`src/rtl/usb_tx_serializer.sv`:
```
// usb_tx_serializer: USB full/low-speed transmit serializer.
// Sends SYNC, LSB-first payload bytes pulled through get_tx_data, then SE0/SE0/J EOP,
// NRZI-encoded onto D+/D-.
// Optional macro USB_TX_BIT_STUFF_EN: insert a 0 bit after six consecutive 1s.
module usb_tx_serializer #(
   parameter int unsigned CLKS_PER_BIT = 8
) (
   input  logic       clk,
   input  logic       n_rst,
   input  logic       tx_start,
   input  logic [7:0] tx_packet_data,
   input  logic       tx_last,
   output logic       get_tx_data,
   output logic       dplus_out,
   output logic       dminus_out,
   output logic       tx_busy,
   output logic       tx_done
);

   localparam int unsigned CW = (CLKS_PER_BIT > 1) ? $clog2(CLKS_PER_BIT) : 1;
   localparam logic [CW-1:0] CNT_MAX = CW'(CLKS_PER_BIT - 1);
   localparam logic [CW-1:0] CNT_PRE = CW'(CLKS_PER_BIT - 2);

   typedef enum logic [2:0] {
      IDLE    = 3'd0,
      SYNC    = 3'd1,
      DATA    = 3'd2,
      EOP_SE0 = 3'd3,
      EOP_J   = 3'd4
   } state_t;

   state_t          r_state, w_state_nxt;
   logic [CW-1:0]   r_cnt, w_cnt_nxt;
   logic [2:0]      r_idx, w_idx_nxt;
   logic [7:0]      r_shift, w_shift_nxt;
   logic            r_last, w_last_nxt;
   logic            r_stuff, w_stuff_nxt;
   logic            r_dp, r_dm, r_busy, r_done, r_get;
   logic            w_line_nxt, w_se0_nxt, w_done_nxt, w_get_nxt, w_busy_nxt;
   logic            w_nb;
   logic            w_bit, w_bdry, w_ins_stuff, w_byte_end;

`ifdef USB_TX_BIT_STUFF_EN
   logic [2:0]      r_ones, w_ones_nxt;
   // A stuff bit follows the current bit when it is the sixth consecutive 1.
   assign w_ins_stuff = !r_stuff && w_bit && (r_ones == 3'd5);
`else
   assign w_ins_stuff = 1'b0;
`endif

   // Raw (pre-NRZI) value of the bit currently on the line.
   assign w_bit      = (r_state == SYNC) ? (r_idx == 3'd7) : r_shift[0];
   assign w_bdry     = (r_cnt == CNT_MAX);
   // Last bit time of a byte, counting a trailing stuff bit as part of it.
   assign w_byte_end = (r_idx == 3'd7) && (r_stuff || !w_ins_stuff);

   // Next-state, datapath and output decode.
   always_comb begin
      w_state_nxt = r_state;
      w_cnt_nxt   = r_cnt;
      w_idx_nxt   = r_idx;
      w_shift_nxt = r_shift;
      w_last_nxt  = r_last;
      w_stuff_nxt = r_stuff;
      w_line_nxt  = r_dp;
      w_se0_nxt   = 1'b0;
      w_done_nxt  = 1'b0;
      w_get_nxt   = 1'b0;
      w_nb        = 1'b0;
`ifdef USB_TX_BIT_STUFF_EN
      w_ones_nxt  = r_ones;
`endif
      case (r_state)
         IDLE: begin
            w_line_nxt = 1'b1;
            w_cnt_nxt  = '0;
            if (tx_start) begin
               // First SYNC bit is a 0, so the line toggles from J to K.
               w_state_nxt = SYNC;
               w_idx_nxt   = '0;
               w_stuff_nxt = 1'b0;
               w_line_nxt  = 1'b0;
`ifdef USB_TX_BIT_STUFF_EN
               w_ones_nxt  = '0;
`endif
            end
         end
         SYNC, DATA: begin
            w_cnt_nxt = w_bdry ? '0 : r_cnt + CW'(1);
            w_get_nxt = (r_cnt == CNT_PRE) && w_byte_end && ((r_state == SYNC) || !r_last);
            if (w_bdry) begin
               if (w_ins_stuff) begin
                  w_stuff_nxt = 1'b1;
                  w_line_nxt  = ~r_dp;
`ifdef USB_TX_BIT_STUFF_EN
                  w_ones_nxt  = '0;
`endif
               end else begin
                  w_stuff_nxt = 1'b0;
`ifdef USB_TX_BIT_STUFF_EN
                  w_ones_nxt  = (r_stuff || !w_bit) ? 3'd0 : r_ones + 3'd1;
`endif
                  if (r_idx != 3'd7) begin
                     w_idx_nxt = r_idx + 3'd1;
                     if (r_state == DATA) begin
                        w_shift_nxt = {1'b0, r_shift[7:1]};
                        w_nb        = r_shift[1];
                     end else begin
                        w_nb        = (r_idx == 3'd6);
                     end
                     w_line_nxt = w_nb ? r_dp : ~r_dp;
                  end else if ((r_state == SYNC) || !r_last) begin
                     w_state_nxt = DATA;
                     w_idx_nxt   = '0;
                     w_shift_nxt = tx_packet_data;
                     w_last_nxt  = tx_last;
                     w_line_nxt  = tx_packet_data[0] ? r_dp : ~r_dp;
                  end else begin
                     w_state_nxt = EOP_SE0;
                     w_idx_nxt   = '0;
                     w_se0_nxt   = 1'b1;
                  end
               end
            end
         end
         EOP_SE0: begin
            w_cnt_nxt  = w_bdry ? '0 : r_cnt + CW'(1);
            w_line_nxt = 1'b1;
            w_se0_nxt  = 1'b1;
            if (w_bdry) begin
               if (r_idx == 3'd1) begin
                  w_state_nxt = EOP_J;
                  w_se0_nxt   = 1'b0;
               end else begin
                  w_idx_nxt = r_idx + 3'd1;
               end
            end
         end
         EOP_J: begin
            w_cnt_nxt  = w_bdry ? '0 : r_cnt + CW'(1);
            w_line_nxt = 1'b1;
            if (w_bdry) begin
               w_state_nxt = IDLE;
               w_done_nxt  = 1'b1;
            end
         end
         default: begin
            w_state_nxt = IDLE;
            w_line_nxt  = 1'b1;
         end
      endcase
      w_busy_nxt = (w_state_nxt != IDLE);
   end

   // State, datapath and registered line/status outputs.
   always_ff @(posedge clk or negedge n_rst) begin
      if (!n_rst) begin
         r_state <= IDLE;
         r_cnt   <= '0;
         r_idx   <= '0;
         r_shift <= '0;
         r_last  <= 1'b0;
         r_stuff <= 1'b0;
         r_dp    <= 1'b1;
         r_dm    <= 1'b0;
         r_busy  <= 1'b0;
         r_done  <= 1'b0;
         r_get   <= 1'b0;
`ifdef USB_TX_BIT_STUFF_EN
         r_ones  <= '0;
`endif
      end else begin
         r_state <= w_state_nxt;
         r_cnt   <= w_cnt_nxt;
         r_idx   <= w_idx_nxt;
         r_shift <= w_shift_nxt;
         r_last  <= w_last_nxt;
         r_stuff <= w_stuff_nxt;
         r_dp    <= w_line_nxt & ~w_se0_nxt;
         r_dm    <= ~w_line_nxt & ~w_se0_nxt;
         r_busy  <= w_busy_nxt;
         r_done  <= w_done_nxt;
         r_get   <= w_get_nxt;
`ifdef USB_TX_BIT_STUFF_EN
         r_ones  <= w_ones_nxt;
`endif
      end
   end

   assign get_tx_data = r_get;
   assign dplus_out   = r_dp;
   assign dminus_out  = r_dm;
   assign tx_busy     = r_busy;
   assign tx_done     = r_done;

endmodule

```
`config.mk`:
```
export PLATFORM = ihp-sg13g2
export DESIGN_NAME = usb_tx_serializer
export DESIGN_NICKNAME = d
export VERILOG_FILES = /design/src/rtl/usb_tx_serializer.sv
export SDC_FILE = /design/constraint.sdc
export NUM_CORES = 1
export LEC_CHECK = 0
export BUFFER_PORTS_ARGS = -buffer_cell sg13g2_buf_4
export CAP_MARGIN = 20
export CELL_PAD_IN_SITES_DETAIL_PLACEMENT = 0
export CELL_PAD_IN_SITES_GLOBAL_PLACEMENT = 2
export CORE_MARGIN = 20
export CORE_UTILIZATION = 39
export CTS_BUF_LIST = sg13g2_buf_4 sg13g2_buf_8
export CTS_CLUSTER_DIAMETER = 100
export CTS_CLUSTER_SIZE = 4
export DETAILED_ROUTE_END_ITERATION = 6
export GPL_ROUTABILITY_DRIVEN = 0
export PLACE_DENSITY_LB_ADDON = 0.12
export SLEW_MARGIN = 20
export SYNTH_ARGS = -nofsm -noshare
export SYNTH_HDL_FRONTEND = slang
export SYNTH_SLANG_ARGS = --single-unit
```
`constraint.sdc`:
```
create_clock -name clk -period 1.47 [get_ports clk]
set_input_delay 0.147 -clock clk [delete_from_list [all_inputs] [get_ports clk]]
set_output_delay 0.147 -clock clk [all_outputs]
set_load 0.01 [all_outputs]
```
# [Yosys cells after proc, flatten, opt, wreduce, memory -nomap -nowiden]
# Cells that the tools add are included.
[word_totals] ff_bits=23 in_bits=12
[classes] n_addsub=2 n_eq_ne=15 n_mux=39 bitwise=6 reduce_logical=14
[op_table] cell="3-bit two-way mux" n=12
[op_table] cell="8-bit two-way mux" n=3
[op_table] cell="1-bit two-way mux" n=19
[op_table] cell="3-bit equality test, second input constant" n=5
[op_table] cell="3-bit one-hot mux with 4 select lines" n=1
[op_table] cell="3-bit one-hot mux with 3 select lines" n=1
[op_table] cell="2-bit != test, second input constant" n=4
[op_table] cell="4-bit AND reduction" n=2
[op_table] cell="3-bit by 1-bit adder with 3-bit output, second input constant" n=2
[op_table] cell="3-bit by 1-bit equality test with 1-bit output, second input constant" n=2
[op_table] cell="3-bit by 2-bit equality test with 1-bit output, second input constant" n=2
[op_table] cell="3-bit one-hot mux with 2 select lines" n=1
[op_table] cell="3-bit nonzero test" n=2
[op_table] cell="5-bit AND reduction" n=1
[op_table] cell="1-bit NOT" n=4
[op_table] cell="1-bit one-hot mux with 2 select lines" n=2
[op_table] cell="2-bit nonzero test" n=2
[op_table] cell="4-bit OR reduction" n=1
[op_table] cell="3-bit zero test" n=1
[op_table] cell="3-bit != test, second input constant" n=1
[op_table] cell="1-bit bitwise AND" n=2
[op_table] cell="1-bit logical AND" n=2
[op_table] cell="2-bit by 1-bit != test with 1-bit output, second input constant" n=1
[op_table] cell="2-bit OR reduction" n=1
[op_table] cell="other kinds (2)" n=2

# [Depth between registers and ports, before layout]
[depth] word_depth=11 mapped_depth=8 ltp_nobuf=6

# [Least setup slack after synthesis]
# Ideal clock, no wire load.
[synth_timing] path_type="reg2reg" from="register r_idx[0]" to="register r_shift[3]" arrival_ps=901 t_required_ps=1352 setup_slack_ps=451 stages_incl_launch_ff=7 path_buffers=2 period_less_slack_ps=1019 path_cell_list="dfrbpq_1 nand3_1 buf_4 o21ai_1 nand3_1 buf_4 mux2_1"
[synth_between] elab_chain_cells=3
[synth_lines] element="from (decl)" line="34" rtl="logic [2:0] r_idx, w_idx_nxt;"
[synth_lines] element="from (signal assigned)" line="175" rtl="r_idx <= w_idx_nxt;"
[synth_lines] element="3-bit != test (*)" line="103" rtl="if (r_idx != 3'd7) begin"
[synth_lines] element="2-bit by 1-bit != test with 1-bit output (no line) or 2-bit nonzero test (tied branches)"
[synth_lines] element="4-bit AND reduction (no line)"
[synth_lines] element="to (signal assigned)" line="176" rtl="r_shift <= w_shift_nxt;"
[synth_lines] element="to (decl)" line="35" rtl="logic [7:0] r_shift, w_shift_nxt;"
# Every way passes the cells marked *; elsewhere a longest branch is shown, timed or not.
# A chain may end at the register's enable or synchronous reset.

# [Final worst setup path]
[layout_timing] from="register r_idx[0]" to="register r_shift[1]"
# Same word-level chain as after synthesis.

==> flow_summary.json <==
{
  "outcome": "completed",
  "syn_nets": 136,
  "cts_max_level": 2,
  "timing.fmax_mhz": 798,
  "path_class": "flip-flop to flip-flop",
  "pwr-share-comb_pct": 3.2,
  "cts_tree": "done",
  "metal3_length_um": 1720,
  "synthTopCellsByCount": "22 x dfrbpq_1, 12 x mux2_1, 12 x o21ai_1, 11 x nand2_1",
  "maxCapViolations": 0,
  "grt_first_pass_wirelength_um": 6100,
  "synth_compound_area_share_pct": 11.1,
  "clockPowerShare_pct": 24.6,
  "syn_to_final_growth_pct": 13.8,
  "root_buffer": "buf_4",
  "rows": 18,
  "syn-cell-area_mm2": 0.00215,
  "critPathTopFamily": "simple AND/OR/NAND/NOR gates",
  "clock_skew_ns": 0.00830,
  "first_pass_iters": 4,
  "clock_latency_ns": 0.20,
  "yosysWarnings": 1,
  "reg2reg_from": "r_idx[0]",
  "io-pin-count": 17,
  "p_int_w": 0.000935,
  "p_sw_share_pct": 14.1,
  "tns_ns": 0,
  "num_vias": 940,
  "crit_slowest_cell": "dfrbpq_1",
  "drv_fanout": 0,
  "synthTopCellsByArea": "dfrbpq_1 50%, mux2_1 10%, o21ai_1 5.1%",
  "start_util_pct": 42.7,
  "cts_num_sinks": 22,
  "avgSynthCellArea_um2": 17.3,
  "cp_max_fo": 8,
  "ant_nets": 0,
  "clockBufferDepth": 2,
  "taps": 0,
  "yosys.area_share.simple_pct": 20.8,
  "wl_metal4_um": 34,
  "overflow": 0,
  "synth_xor_area_share_pct": 1.35,
  "synthMuxAreaShare_pct": 11.1,
  "design.die.area_mm2": 0.0131,
  "die_w_um": 114,
  "cts-resized-gates": 0,
  "fin_crit_sh_pct": 85.2,
  "startpoint_type": "flip-flop",
  "crit_chain": "nand3_1, o21ai_1, o21ai_1, nand3_1, buf_1, mux2_1",
  "reg2reg_depth": 6,
  "critPathArrivalTime_ns": 1.33,
  "whs_path_depth": 3,
  "metal2_length_um": 1990,
  "tightest_slew_ns": 0.294,
  "clk_pin_slew_worst_paths_ns": 0.05,
  "worstPathRequired_ns": 1.54,
  "cts_made_buffers": 5,
  "path_buf_inv": 1,
  "routed_wl_um": 3750,
  "whs_ns": 0.141,
  "path_depth": 6,
  "yosys.cell_count.top_type": "dfrbpq_1",
  "seq_power_share_pct": 72.2,
  "ys_seq_elements": 22,
  "post-route-drc-count": 0,
  "finalMaxSlewViolations": 0,
  "grt_pass1_vias": 1008,
  "cp_slowest_stage_delay_ns": 0.26,
  "min_from": "tx_packet_data[7]",
  "nets": 163,
  "synth_comb_area_leader": "simple AND/OR/NAND/NOR gates",
  "syn_inst": 124,
  "portBuffers": 16,
  "synth_top_area_share_pct": 50.1,
  "r2r-end": "r_shift[1]",
  "pwr_density_cell_mw_per_mm2": 445,
  "antenna_found_initial": 0,
  "finalSetupViolCount": 0,
  "grt_max_degree": 9,
  "leakage_nw": 174,
  "drt_iter0_drc": 47,
  "dpl.hpwl_um": 2930,
  "p_switching_w": 0.000153,
  "routed_via_density": 6.23,
  "post_synth_num_cell_types": 27,
  "relSlewSlack_pct": 88.3,
  "diodes": 0,
  "hold_viol_final": 0,
  "hold_path_class": "primary input to flip-flop",
  "core-area_mm2": 0.00503,
  "rsz0062_at_grt": "no",
  "wire_per_inst_um": 24.8,
  "min_period_ns": 1.25,
  "cts_hold_repair.buffers": 0,
  "hold_end": "r_shift[7]",
  "post-cts-setup-buffer-count": 0,
  "endpoint_kind": "flip-flop",
  "ir_drop_mv": 2.43,
  "yosysSeqAreaShare_pct": 50.1,
  "grtUsageTotal_pct": 4.32,
  "rrSetupSlack_ns": 0.22,
  "die_h_um": 114,
  "drive_gt1_share_pct": 15.9,
  "yosys_most_used_dff": "dfrbpq_1",
  "synth_top_cell_by_area": "dfrbpq_1"
}
[layer usage]
metal | up-vias | track usage (%) | part of all wire [%]
Metal5 | - | 0 | 0
Metal4 | 0 | 0 | 0.91
Metal3 | 7 | 7.13 | 46
Metal2 | 431 | 10.6 | 53
Metal1 | 502 | - | -
[logic make-up (layout without fill, tap and decap cells)]
kind of cell | Yosys count | after routing
DFF | 22 | 22
muxes | 13 | 13
AOI/OAI and AO/OA | 25 | 25
buffers and inverters | 11 | 38
xor gates and xnor gates | 2 | 2
and+or+nand+nor | 51 | 51
[worst max path at each step]
stage               startpoint         end  slack [ns]
global route          r_idx[0]  dminus_out        0.07
global placement      r_cnt[0]   dplus_out        0.23
CTS                   r_idx[0]  r_shift[1]        0.21
finish                r_idx[0]  r_shift[1]        0.22
floorplan             r_idx[0]  r_shift[3]        0.45
detailed placement    r_cnt[0]   dplus_out        0.24
[placed cells by master (no fill, tap or decap)]
cell type / netlist / routed
a21o_1: 2 / 2
a21oi_1: 9 / 9
a22oi_1: 2 / 2
and2_1: 3 / 3
and3_1: 2 / 2
buf_1: 1 / 10
buf_4: 2 / 21
dfrbpq_1: 22 / 22
inv_1: 5 / 7
mux2_1: 12 / 12
mux2_2: 1 / 1
nand2_1: 11 / 11
nand2b_1: 3 / 3
nand3_1: 5 / 5
nand4_1: 2 / 2
nor2_1: 9 / 9
nor2b_1: 5 / 5
nor3_1: 6 / 6
nor3_2: 1 / 1
nor4_1: 1 / 1
o21ai_1: 12 / 12
or2_1: 2 / 2
or2_2: 1 / 1
xnor2_1: 1 / 1
xor2_1: 1 / 1
[power by group through the flow]
stage / logic, W / clock network (W) / registers, W
after CTS: 0.0000355 / 0.000279 / 0.000786
after floorplan: 0.00000857 / 0 / 0.000795
final: 0.0000345 / 0.000268 / 0.000786
after global routing: 0.0000377 / 0.000307 / 0.000785
after detailed placement: 0.0000354 / 0 / 0.000795
after global placement: 0.0000345 / 0 / 0.000795
[sequential cells by signal, indices dropped and copies added, names as in the netlist]
register,count
r_idx,3
tx_busy,1
r_state,3
r_cnt,3
r_last,1
dminus_out,1
dplus_out,1
r_shift,7
get_tx_data,1
tx_done,1
[through the flow]
step | setup slack [ns] | cell area, um^2 | utilization (%) | instances | power, W
6_report | 0.217 | 2450 | 48.6 | 151 | 0.00109
4_1_cts | 0.212 | 2450 | 48.6 | 151 | 0.00110
2_1_floorplan | 0.451 | 2150 | - | 124 | 0.000803
3_3_place_gp | 0.232 | 2360 | 47.0 | 144 | 0.000829
3_5_place_dp | 0.236 | 2360 | 47.0 | 144 | 0.000831
5_1_grt | 0.0679 | 2450 | 48.6 | 151 | 0.00113
[final cells by class]
class / count / area (um^2)
multi-input cells: 91 / 953
flip-flops and latches: 22 / 1080
clock buffers: 5 / 72.6
inverters: 5 / 27.2
clock inverters: 2 / 10.9
fillers: 295 / 2580
repair buffers: 26 / 305
[worst min-delay path, delay by kind of cell]
family          cells  cell delay (ns)
compound gates      1             0.07
buf+inv             2             0.09
No activity file was read; power rests on OpenSTA's default activity.
